==> config.mk <==
export PLATFORM = ihp-sg13g2
export DESIGN_NAME = seq_divider
export DESIGN_NICKNAME = d
export VERILOG_FILES = /design/src/rtl/seq_divider.sv
export SDC_FILE = /design/constraint.sdc
export NUM_CORES = 1
export LEC_CHECK = 0
export BUFFER_PORTS_ARGS = -buffer_cell sg13g2_buf_4
export CAP_MARGIN = 10
export CORE_ASPECT_RATIO = 0.5
export CORE_MARGIN = 20
export CORE_UTILIZATION = 60
export CTS_CLUSTER_DIAMETER = 200
export CTS_CLUSTER_SIZE = 4
export DETAILED_ROUTE_END_ITERATION = 12
export PLACE_DENSITY = 0.79
export SLEW_MARGIN = 30
export SYNTH_ARGS = -nofsm -noshare
export SYNTH_HDL_FRONTEND = slang
export SYNTH_SLANG_ARGS = --single-unit
export TNS_END_PERCENT = 50
==> constraint.sdc <==
create_clock -name clk -period 1.6 [get_ports clk]
set_input_delay 0.08 -clock clk [delete_from_list [all_inputs] [get_ports clk]]
set_output_delay 0.08 -clock clk [all_outputs]
set_load 0.03 [all_outputs]
==> src/rtl/seq_divider.sv <==
// seq_divider: multi-cycle restoring radix-2 integer divider.
// Signed or unsigned per operation, divide-by-zero reporting,
// valid/ready handshakes on both the operand and the result side.
module seq_divider #(
    parameter int N         = 8,
    parameter int SIGNED_EN = 1
) (
    input  logic         clk,
    input  logic         rst_n,
    input  logic         in_valid,
    output logic         in_ready,
    input  logic [N-1:0] a,
    input  logic [N-1:0] b,
    input  logic         signed_mode,
    output logic         out_valid,
    input  logic         out_ready,
    output logic [N-1:0] quotient,
    output logic [N-1:0] remainder,
    output logic         div_by_zero,
    output logic         busy
);
    localparam int CW = $clog2(N);

    typedef enum logic [2:0] {
        S_IDLE, S_PREP, S_DIVIDE, S_FIXUP, S_ZERO, S_DONE
    } state_t;

    state_t r_state, w_next;

    // captured operands
    logic [N-1:0]  r_a, r_b;
    logic          r_sm;
    // working datapath
    logic [N-1:0]  r_rem;      // partial remainder
    logic [N-1:0]  r_dvd;      // dividend shifting out, quotient shifting in
    logic [N-1:0]  r_dsr;      // |b|
    logic          r_sign_q, r_sign_r;
    logic [CW-1:0] r_cnt;
    // result registers
    logic [N-1:0]  r_quot, r_remo;
    logic          r_dbz, r_ovalid;

    logic          w_accept, w_xfer, w_sm_in;
    logic          w_sa, w_sb;
    logic [N-1:0]  w_mag_a, w_mag_b;
    logic [N:0]    w_shift;
    logic          w_ge;
    logic [N-1:0]  w_diff;

    assign w_accept = in_valid & in_ready;
    assign w_xfer   = r_ovalid & out_ready;
    assign w_sm_in  = (SIGNED_EN != 0) & signed_mode;

    // Operand signs only matter in signed mode; the most negative value
    // negates to itself, which is the correct unsigned magnitude.
    assign w_sa    = r_sm & r_a[N-1];
    assign w_sb    = r_sm & r_b[N-1];
    assign w_mag_a = w_sa ? -r_a : r_a;
    assign w_mag_b = w_sb ? -r_b : r_b;

    // Trial subtract on the N+1-bit shifted remainder. When it succeeds the
    // difference is below |b| and therefore fits in N bits.
    assign w_shift = {r_rem, r_dvd[N-1]};
    assign w_ge    = (w_shift >= {1'b0, r_dsr});
    assign w_diff  = w_shift[N-1:0] - r_dsr;

    // State register
    always_ff @(posedge clk) begin
        if (!rst_n) r_state <= S_IDLE;
        else        r_state <= w_next;
    end

    // Next-state logic
    always_comb begin
        w_next = r_state;
        case (r_state)
            S_IDLE:   if (w_accept) w_next = (b == '0) ? S_ZERO : S_PREP;
            S_PREP:   w_next = S_DIVIDE;
            S_DIVIDE: if (r_cnt == '0) w_next = S_FIXUP;
            S_FIXUP:  w_next = S_DONE;
            S_ZERO:   w_next = S_DONE;
            S_DONE:   if (w_xfer) w_next = S_IDLE;
            default:  w_next = S_IDLE;
        endcase
    end

    // State-decoded outputs
    always_comb begin
        in_ready = (r_state == S_IDLE);
        busy     = (r_state != S_IDLE);
    end

    // Datapath and result registers, sequenced by the current state
    always_ff @(posedge clk) begin
        if (!rst_n) begin
            r_a      <= '0;
            r_b      <= '0;
            r_sm     <= 1'b0;
            r_rem    <= '0;
            r_dvd    <= '0;
            r_dsr    <= '0;
            r_sign_q <= 1'b0;
            r_sign_r <= 1'b0;
            r_cnt    <= '0;
            r_quot   <= '0;
            r_remo   <= '0;
            r_dbz    <= 1'b0;
            r_ovalid <= 1'b0;
        end else begin
            case (r_state)
                S_IDLE: begin
                    if (w_accept) begin
                        r_a  <= a;
                        r_b  <= b;
                        r_sm <= w_sm_in;
                    end
                end
                S_PREP: begin
                    r_dvd    <= w_mag_a;
                    r_dsr    <= w_mag_b;
                    r_sign_q <= w_sa ^ w_sb;
                    r_sign_r <= w_sa;
                    r_rem    <= '0;
                    r_cnt    <= CW'(N - 1);
                end
                S_DIVIDE: begin
                    r_rem <= w_ge ? w_diff : w_shift[N-1:0];
                    r_dvd <= {r_dvd[N-2:0], w_ge};
                    r_cnt <= r_cnt - 1'b1;
                end
                S_FIXUP: begin
                    r_quot   <= r_sign_q ? -r_dvd : r_dvd;
                    r_remo   <= r_sign_r ? -r_rem : r_rem;
                    r_ovalid <= 1'b1;
                end
                S_ZERO: begin
                    r_quot   <= '1;
                    r_remo   <= r_a;
                    r_dbz    <= 1'b1;
                    r_ovalid <= 1'b1;
                end
                S_DONE: begin
                    // quotient/remainder deliberately keep their last values
                    if (w_xfer) begin
                        r_ovalid <= 1'b0;
                        r_dbz    <= 1'b0;
                    end
                end
                default: ;
            endcase
        end
    end

    assign out_valid   = r_ovalid;
    assign quotient    = r_quot;
    assign remainder   = r_remo;
    assign div_by_zero = r_dbz;

endmodule

### Word level (Yosys, flattened, before mapping)

Cells that the tools add are included.

| word-level totals | value |
|---|---|
| flip-flop bits (word level) | 67 |
| bits of input ports | 21 |
| output and inout port bits | 20 |
| word-level logic and storage cells | 65 |

| operators by class | value |
|---|---|
| add/sub/neg operators | 6 |
| order comparisons | 1 |
| equality and inequality tests | 8 |
| mux-type cells | 18 |
| bitwise logic cells | 5 |
| reduce and logical (&&, ||, !) cells | 13 |

Operators with widths:

| cell | number |
|---|---|
| $pmux W8 S2 | 4 |
| $mux W8 | 5 |
| $neg A8 Y8 | 4 |
| $pmux W3 S5 | 1 |
| $mux W3 | 4 |
| $ge A9 B8 Y1 | 1 |
| $logic_not A8 Y1 | 1 |
| $reduce_bool A2 Y1 | 4 |
| $sub A8 B8 Y8 | 1 |
| $eq A3 B2 Y1 const B | 2 |
| $eq A3 B3 Y1 const B | 2 |
| $logic_not A3 Y1 | 2 |
| $pmux W3 S2 | 1 |
| $reduce_and A2 Y1 | 3 |
| $and A1 B1 Y1 | 4 |
| $ne A2 B2 Y1 const B | 2 |
| $pmux W1 S2 | 2 |
| $eq A3 B1 Y1 const B | 1 |
| $reduce_and A3 Y1 | 1 |
| $reduce_bool A3 Y1 | 1 |
| $sub A3 B1 Y3 const B | 1 |
| $ne A2 B1 Y1 const B | 1 |
| $reduce_or A2 Y1 | 1 |
| $mux W1 | 1 |
| $xor A1 B1 Y1 | 1 |

### Longest topological paths before layout

Gate-level depths: netlist of run 1.

| logic depth | value |
|---|---|
| depth in word-level cells | 4 |
| depth in mapped cells | 10 |
| gate-level depth less buffers | 7 |

### Least setup slack after synthesis of run 1

Ideal clock, no wire load.

| timing path | value |
|---|---|
| path kind | reg-to-reg |
| from | register r_state[1] |
| to | register r_a[0] |
| arrival time | 1.224 ns |
| setup slack | 0.259 ns |
| cell stages (with the launch flop) | 8 |
| clock period less this slack | 1.341 ns |
| cell sequence | dfrbpq_1 buf_4 nor3_1 nand2_1 buf_2 buf_4 mux2_1 and2_1 |

| on the way | value |
|---|---|
| cells in the longest elaborated chain, start to end | 3 |

Ends and longest elaborated chain:

| item | line | source |
|---|---|---|
| start, declared | 28 | `state_t r_state, w_next;` |
| start signal, assigned | 70 | `else r_state <= w_next;` |
| $logic_not A3 Y1 * | 89 | `in_ready = (r_state == S_IDLE);` |
| net in_ready | 11 | `output logic in_ready,` |
| $and A1 B1 Y1 | 50 | `assign w_accept = in_valid & in_ready;` |
| $reduce_and A2 Y1 (no line) * | - |  |
| end signal, assigned | 96 | `r_a <= '0;` |
| end signal, assigned | 113 | `r_a <= a;` |
| end, declared | 31 | `logic [N-1:0] r_a, r_b;` |

Mark *: on every way through the listed nets, which the timed path passes. The rest lies on a longest branch.
A chain may end at the register's enable or synchronous reset.

### Worst setup path after layout of run 1

| timing path | value |
|---|---|
| from | register r_dsr[1] |
| to | register r_rem[4] |

| on the way | value |
|---|---|
| cells in the longest elaborated chain, start to end | 3 |

Ends and longest elaborated chain:

| item | line | source |
|---|---|---|
| start, declared | 36 | `logic [N-1:0] r_dsr;` |
| start signal, assigned | 120 | `r_dsr <= w_mag_b;` |
| $sub A8 B8 Y8 / $ge A9 B8 Y1 (equally long branches) | 65, 64 |  |
| $mux W8 * | 127 | `r_rem <= w_ge ? w_diff : w_shift[N-1:0];` |
| $pmux W8 S2 * | 110 | `case (r_state)` |
| end signal, assigned | 127 |  |
| end, declared | 34 | `logic [N-1:0] r_rem;` |

Mark *: on every way between the ends. The rest lies on a longest branch, timed or not.

==> results.txt, run 1 <==
Outcome: complete, but fails checks
Violated checks: fanout limit
Total CTS buffers: 17
FF-to-FF path depth: 7
Slew Viols, Final: 0
Initial core utilization: 63.2%
Final instance area: 0.00927 sq mm
Tapcells: 0
First-pass GRT wire length: 22700 um
Vias in the first global route: 3592
Layout area overhead: 22.1%
Slew HR: 84.7%
Data arrival, critical path: 1.61 ns
Gpl congestion: 0.513
DR pass1 iterations: 4
Avg WL per Cell: 22.9 um
Core Area: 0.0120 sq mm
ANT cells: 0
Total grt overflow: 0
Top-area cell type share of the netlist area: 43.2%
Final setup margin: 0.165 ns
Synthesized area per cell: 15.6 sq um
Share of cells above drive strength 1: 11.6%
Worst path required time: 1.77 ns
Routed vias: 3524
Port buffer count: 40
Pre-CTS setup slack: 0.180 ns
R2R Path Start: r_dsr[1]$_SDFFE_PN0P_
Layout Nets: 632
H-tree Lvls: 4
Horiz. Die Dim: 199 um
Reg2Reg Setup Slack: 0.16 ns
Final Hold Viols: 0
Final cycle utilization of the critical path: 89.7%
Initial antenna violation count: 0
Yosys cell types: 38
RSZ-0062 raised after global routing: false
Placed Area: 0.00843 sq mm
Hold path startpoint: a[2]
Slew @ Worst Pin: 0.383 ns
Die height: 120 um
Hold path depth: 3
Critical Path Fanout Max: 4
Critical Path Start Type: register
Final clock skew: 0.00449 ns
Compound-Gate Fraction of Synth Area: 12.2%
DP HPWL: 11100 um
RR Endpoint: r_rem[4]$_SDFFE_PN0P_
Largest net degree at the start of global routing: 17
Leakage: 232 nW
Full die area: 0.0238 sq mm
I/O pins: 41
Post-synthesis mux area share: 5.02%
Xor/xnor cell area share of the yosys netlist: 6.69%
WS Path Type: register to register
Synth top cells by count: dfrbpq_1, nor2_1, a21oi_1, nand2_1, o21ai_1
Critical path endpoint category: register
Vias/cell: 5.67
1st-iter DRT viols: 186
Setup TNS: 0 ns
Ys Warns: 1
CTS max path bufs: 2
Hold path endpoint: r_a[2]$_SDFFE_PN0P_
Cell area after synthesis: 0.00759 sq mm
Max cap viols: 0
Period minus WS final: 1.44 ns
Root Driver: buf_8
PD cells: 735 mW/mm^2
Num rows: 20
Dominant synthesized flop cell: dfrbpq_1
Simple-Gate Fraction of Synth Area: 24.6%
CTS Sinks: 67
Pins over their fanout limit: 1
Largest family of logic cells by synthesized area: simple AND/OR/NAND/NOR gates
Worst skew pair latency: 0.29 ns
Antenna viol nets, final: 0
Most frequent cell after synthesis: dfrbpq_1
Post-synthesis sequential area ratio: 43.2%
Min-Delay Path Class: input port to register
Total GRT Usage: 8.41%
Worst-path clk slew: 0.03 ns
TritonCTS clock tree: built
Fmax: 697 MHz
Biggest area consumer among synthesized cells: dfrbpq_1
Drt drc: 0
Area contributors post-synth: dfrbpq_1, a21oi_1, mux2_1
Worst IR drop on VDD: 15.4 mV
Flops & latches, synth: 67
Post-Syn Instances: 486
Endpoints failing setup: 0
WL final: 14300 um
-- cell usage in the layout, fill, tap and decap left out, drive strengths merged, types with 14 or more instances in the layout --
master	count
buf	92
dfrbpq	67
tiehi	67
nor2	53
a21oi	42
nand2	41
inv	35
o21ai	28
and2	22
mux2	21
nand3	21
xnor2	19
a22oi	16
xor2	16
nor3	16
nand2b	14
-- layer usage --
metal / wire length, um / track usage (%) / share of wire [%] / vias to the layer above
Metal1: - / - / - / 1897
Metal2: 7100 / 19.7 / 50 / 1543
Metal3: 6790 / 14.6 / 48 / 84
Metal4: 372 / 0 / 2.6 / 0
Metal5: 0 / 0 / 0 / -
-- worst max path at each step --
stage                                        from                    end  slack, ns  cells past startpoint
after global routing        r_dsr[4]$_SDFFE_PN0P_  r_rem[1]$_SDFFE_PN0P_       0.05                      8
after CTS                   r_dsr[0]$_SDFFE_PN0P_  r_rem[1]$_SDFFE_PN0P_       0.16                      8
after global placement      r_rem[6]$_SDFFE_PN0P_  r_rem[3]$_SDFFE_PN0P_       0.23                      8
after detailed placement    r_dsr[4]$_SDFFE_PN0P_  r_rem[1]$_SDFFE_PN0P_       0.18                      8
after floorplan           r_state[1]$_SDFFE_PN0P_    r_a[0]$_SDFFE_PN0P_       0.26                      7
final                       r_dsr[1]$_SDFFE_PN0P_  r_rem[4]$_SDFFE_PN0P_       0.16                      7
-- critical path: stages (launching register included) --
cell and delay [ns]:
dfrbpq_1 0.21, nand2b_2 0.14, a21o_2 0.17, o21ai_1 0.18, a21oi_1 0.12, xnor2_1 0.13
mux2_1 0.19, or4_1 0.18
-- through the flow --
step	hold slack (ns)	utilization [%]	total power [mW]	cells
after global routing	0.0278	77.1	7.10	622
after detailed placement	0.276	70.2	4.65	591
after CTS	0.0288	77.1	6.81	622
after global placement	0.277	70.2	4.63	591
after floorplan	0.279	-	4.29	552
final	0.0474	77.1	6.81	622
-- kinds of logic after synthesis --
logic type | after synthesis
AND/OR/NAND/NOR | 210
flip-flops | 67
other | 1
XOR/XNOR | 35
buffers and inverters | 58
AO/OA/AOI/OAI | 94
multiplexers | 21
-- where the power goes --
group          internal (mW)  switching, mW
clock                   1.52          0.619
combinational          0.776          0.996
sequential              2.68          0.219
total                   4.98           1.83
-- layout make-up --
type                            count  area [sq um]
Multi-Input combinational cell    360          3690
Sequential cell                    67          3280
Fill cell                         537          2750
Timing Repair Buffer               76           869
Clock buffer                       17           749
Tie cell                           67           486
Inverter                           22           123
Clock inverter                     13          70.8
-- flip-flops by register name, indices dropped and copies added, names as in the netlist --
register     flops
div_by_zero      1
out_valid        1
quotient         8
r_a              8
r_b              8
r_cnt            3
r_dsr            8
r_dvd            8
r_rem            8
r_sign_q         1
r_sign_r         1
r_sm             1
r_state          3
remainder        8
-- repair_timing --
action,CTS,global route
hold buffers,1,0
setup endpoints to repair,0,1
endpoints found under the hold margin,4,0
gates resized for setup,0,1
setup buffers,0,0
Power figures use the tool's default switching activity.
==> run 2, diff against run 1 <==
--- a/config.mk
+++ b/config.mk
@@ -7,9 +7,11 @@
 export LEC_CHECK = 0
 export BUFFER_PORTS_ARGS = -buffer_cell sg13g2_buf_4
 export CAP_MARGIN = 10
+export CELL_PAD_IN_SITES_DETAIL_PLACEMENT = 1
+export CELL_PAD_IN_SITES_GLOBAL_PLACEMENT = 2
 export CORE_ASPECT_RATIO = 0.5
 export CORE_MARGIN = 20
-export CORE_UTILIZATION = 60
+export CORE_UTILIZATION = 40
 export CTS_CLUSTER_DIAMETER = 200
 export CTS_CLUSTER_SIZE = 4
 export DETAILED_ROUTE_END_ITERATION = 12
==> run 2 against run 1 <==
Against the previous run:
- the run still ends with fanout limit unresolved
- total power rose by 0.53%
- hold slack got worse by 0.0021 ns
- combinational power hardly changed
- via count fell by 1.3%
- clock skew down 0.0011 ns
- worst setup slack better by 0.027 ns
- sequential power barely moved
- sequential share of layout area decreased by 0.069 points
- critical path depth up 1
- flip-flop and latch count stayed put
- final cell count increased by 0.96%
- critical path type unchanged
- largest cell class unchanged
- largest power group unchanged
==> results.txt, run 2 (synthesis results as in run 1) <==
RSZ-0062 raised after global routing: false
H-tree Lvls: 4
Full die area: 0.0323 sq mm
Pins over their fanout limit: 1
Layout area overhead: 22.3%
Worst IR drop on VDD: 5.43 mV
Total CTS buffers: 17
Critical path endpoint category: register
Leakage: 564 nW
Largest stage delay, worst path: 0.24 ns
Total grt overflow: 0
Avg WL per Cell: 25.7 um
Hold buffer count at CTS: 0
ANT cells: 0
Root Driver: buf_8
Final clock skew: 0.00338 ns
Die height: 137 um
Fmax: 710 MHz
PD cells: 737 mW/mm^2
Critical Path Fanout Max: 8
Vias in the first global route: 3798
CTS max path bufs: 2
R2R Path Start: r_dsr[2]$_SDFFE_PN0P_
Initial core utilization: 41.3%
Worst path required time: 1.77 ns
Data arrival, critical path: 1.58 ns
WL final: 16100 um
1st-iter DRT viols: 169
Min-Delay Path Class: input port to register
WL Metal3: 8040 um
Horiz. Die Dim: 235 um
RR Endpoint: r_rem[0]$_SDFFE_PN0P_
Hold path endpoint: r_a[6]$_SDFFE_PN0P_
Tapcells: 0
Final cycle utilization of the critical path: 88.0%
Endpoints failing setup: 0
Gpl congestion: 0.502
FF-to-FF path depth: 8
Critical-path cell list: nor2b_1, a221oi_1, o21ai_1, a22oi_1, nor3_2, buf_1, nand3b_1, nand3_1
Hold path startpoint: a[6]
Worst skew pair latency: 0.29 ns
Slew @ Worst Pin: 0.333 ns
Vias/cell: 5.54
Max cap viols: 0
Final Hold Viols: 0
Violated checks: fanout limit
TritonCTS clock tree: built
Initial antenna violation count: 0
Layout Nets: 638
Period minus WS final: 1.41 ns
Cts repair resizes: 0
Antenna viol nets, final: 0
I/O pins: 41
Total GRT Usage: 6.91%
Critical Path Start Type: register
Final total power: 6.85 mW
Share of cells above drive strength 1: 11.3%
First-pass GRT wire length: 25300 um
Port buffer count: 40
Slew Viols, Final: 0
Drt drc: 0
DR pass1 iterations: 4
WS Path Type: register to register
Outcome: complete, but fails checks
Critical-path top delay cell: nor3_2
Most frequent cells in the layout: dfrbpq_1, tiehi, nor2_1
Routed wl Metal4: 52 um
Largest net degree at the start of global routing: 17
Hold path depth: 3
Routed vias: 3479
Setup Buffers After CTS: 0
Metal2 WL: 8030 um
Setup TNS: 0 ns
FILL cells: 1265
Final instance area: 0.00928 sq mm
Placed Area: 0.00846 sq mm
DP HPWL: 12900 um
Slew HR: 86.7%
Worst-path clk slew: 0.03 ns
CTS Sinks: 67
Num rows: 25
Core Area: 0.0184 sq mm
Reg2Reg Setup Slack: 0.19 ns
[run 2: cell types whose count changed in the layout (fill, tap and decap cells not counted), sizes merged]
| cell | before | now |
|---|---|---|
| buf | 92 | 99 |
| dlygate4sd3 | 1 | 0 |
[run 2: worst max-delay path by stage]
stage                                 start               endpoint  slack (ns)  depth (start not counted)
global route          r_dsr[2]$_SDFFE_PN0P_  r_rem[0]$_SDFFE_PN0P_        0.06                          8
CTS                   r_dsr[2]$_SDFFE_PN0P_  r_rem[0]$_SDFFE_PN0P_        0.18                          8
detailed placement    r_dsr[4]$_SDFFE_PN0P_  r_rem[0]$_SDFFE_PN0P_        0.20                          8
global placement      r_dsr[2]$_SDFFE_PN0P_  r_rem[0]$_SDFFE_PN0P_        0.26                          8
finish                r_dsr[2]$_SDFFE_PN0P_  r_rem[0]$_SDFFE_PN0P_        0.19                          8
floorplan           r_state[1]$_SDFFE_PN0P_    r_a[0]$_SDFFE_PN0P_        0.26                          7
[run 2: cell type report]
cell class	instances	area (sq um)	area share, %
Multi-Input combinational cell	360	3690	39.7
Sequential cell	67	3280	35.4
Timing Repair Buffer	82	887	9.56
Clock buffer	17	749	8.07
Tie cell	67	486	5.24
Inverter	22	123	1.33
Clock inverter	13	70.8	0.762
[run 2: worst max-delay path, delay by kind of cell, from the launching register on]
kind / cells / cell delay (ns)
AND/OR/NAND/NOR: 4 / 0.59
AO/OA/AOI/OAI: 3 / 0.28
buffers and inverters: 1 / 0.18
flip-flops: 1 / 0.22
[run 2: power by group]
group / switching [mW] / internal (mW) / total [mW]
Sequential: 0.215 / 2.68 / 2.90
Combinational: 1.02 / 0.767 / 1.79
Clock: 0.643 / 1.52 / 2.16
[run 2: metal layers]
metal | vias up | track usage, % | part of all wire [%]
Metal4 | 0 | 0 | 0.32
Metal5 | - | 0 | 0
Metal2 | 1547 | 15.0 | 50
Metal1 | 1919 | - | -
Metal3 | 13 | 12.8 | 50
[run 2: stage by stage]
step	setup WS (ns)	utilization, %	std cells	hold WS [ns]
5_1_grt	0.0643	50.5	628	0.0181
4_1_cts	0.181	50.5	628	0.0236
3_3_place_gp	0.260	46.1	598	0.284
2_1_floorplan	0.259	-	552	0.279
3_5_place_dp	0.197	46.1	598	0.288
6_report	0.192	50.5	628	0.0452
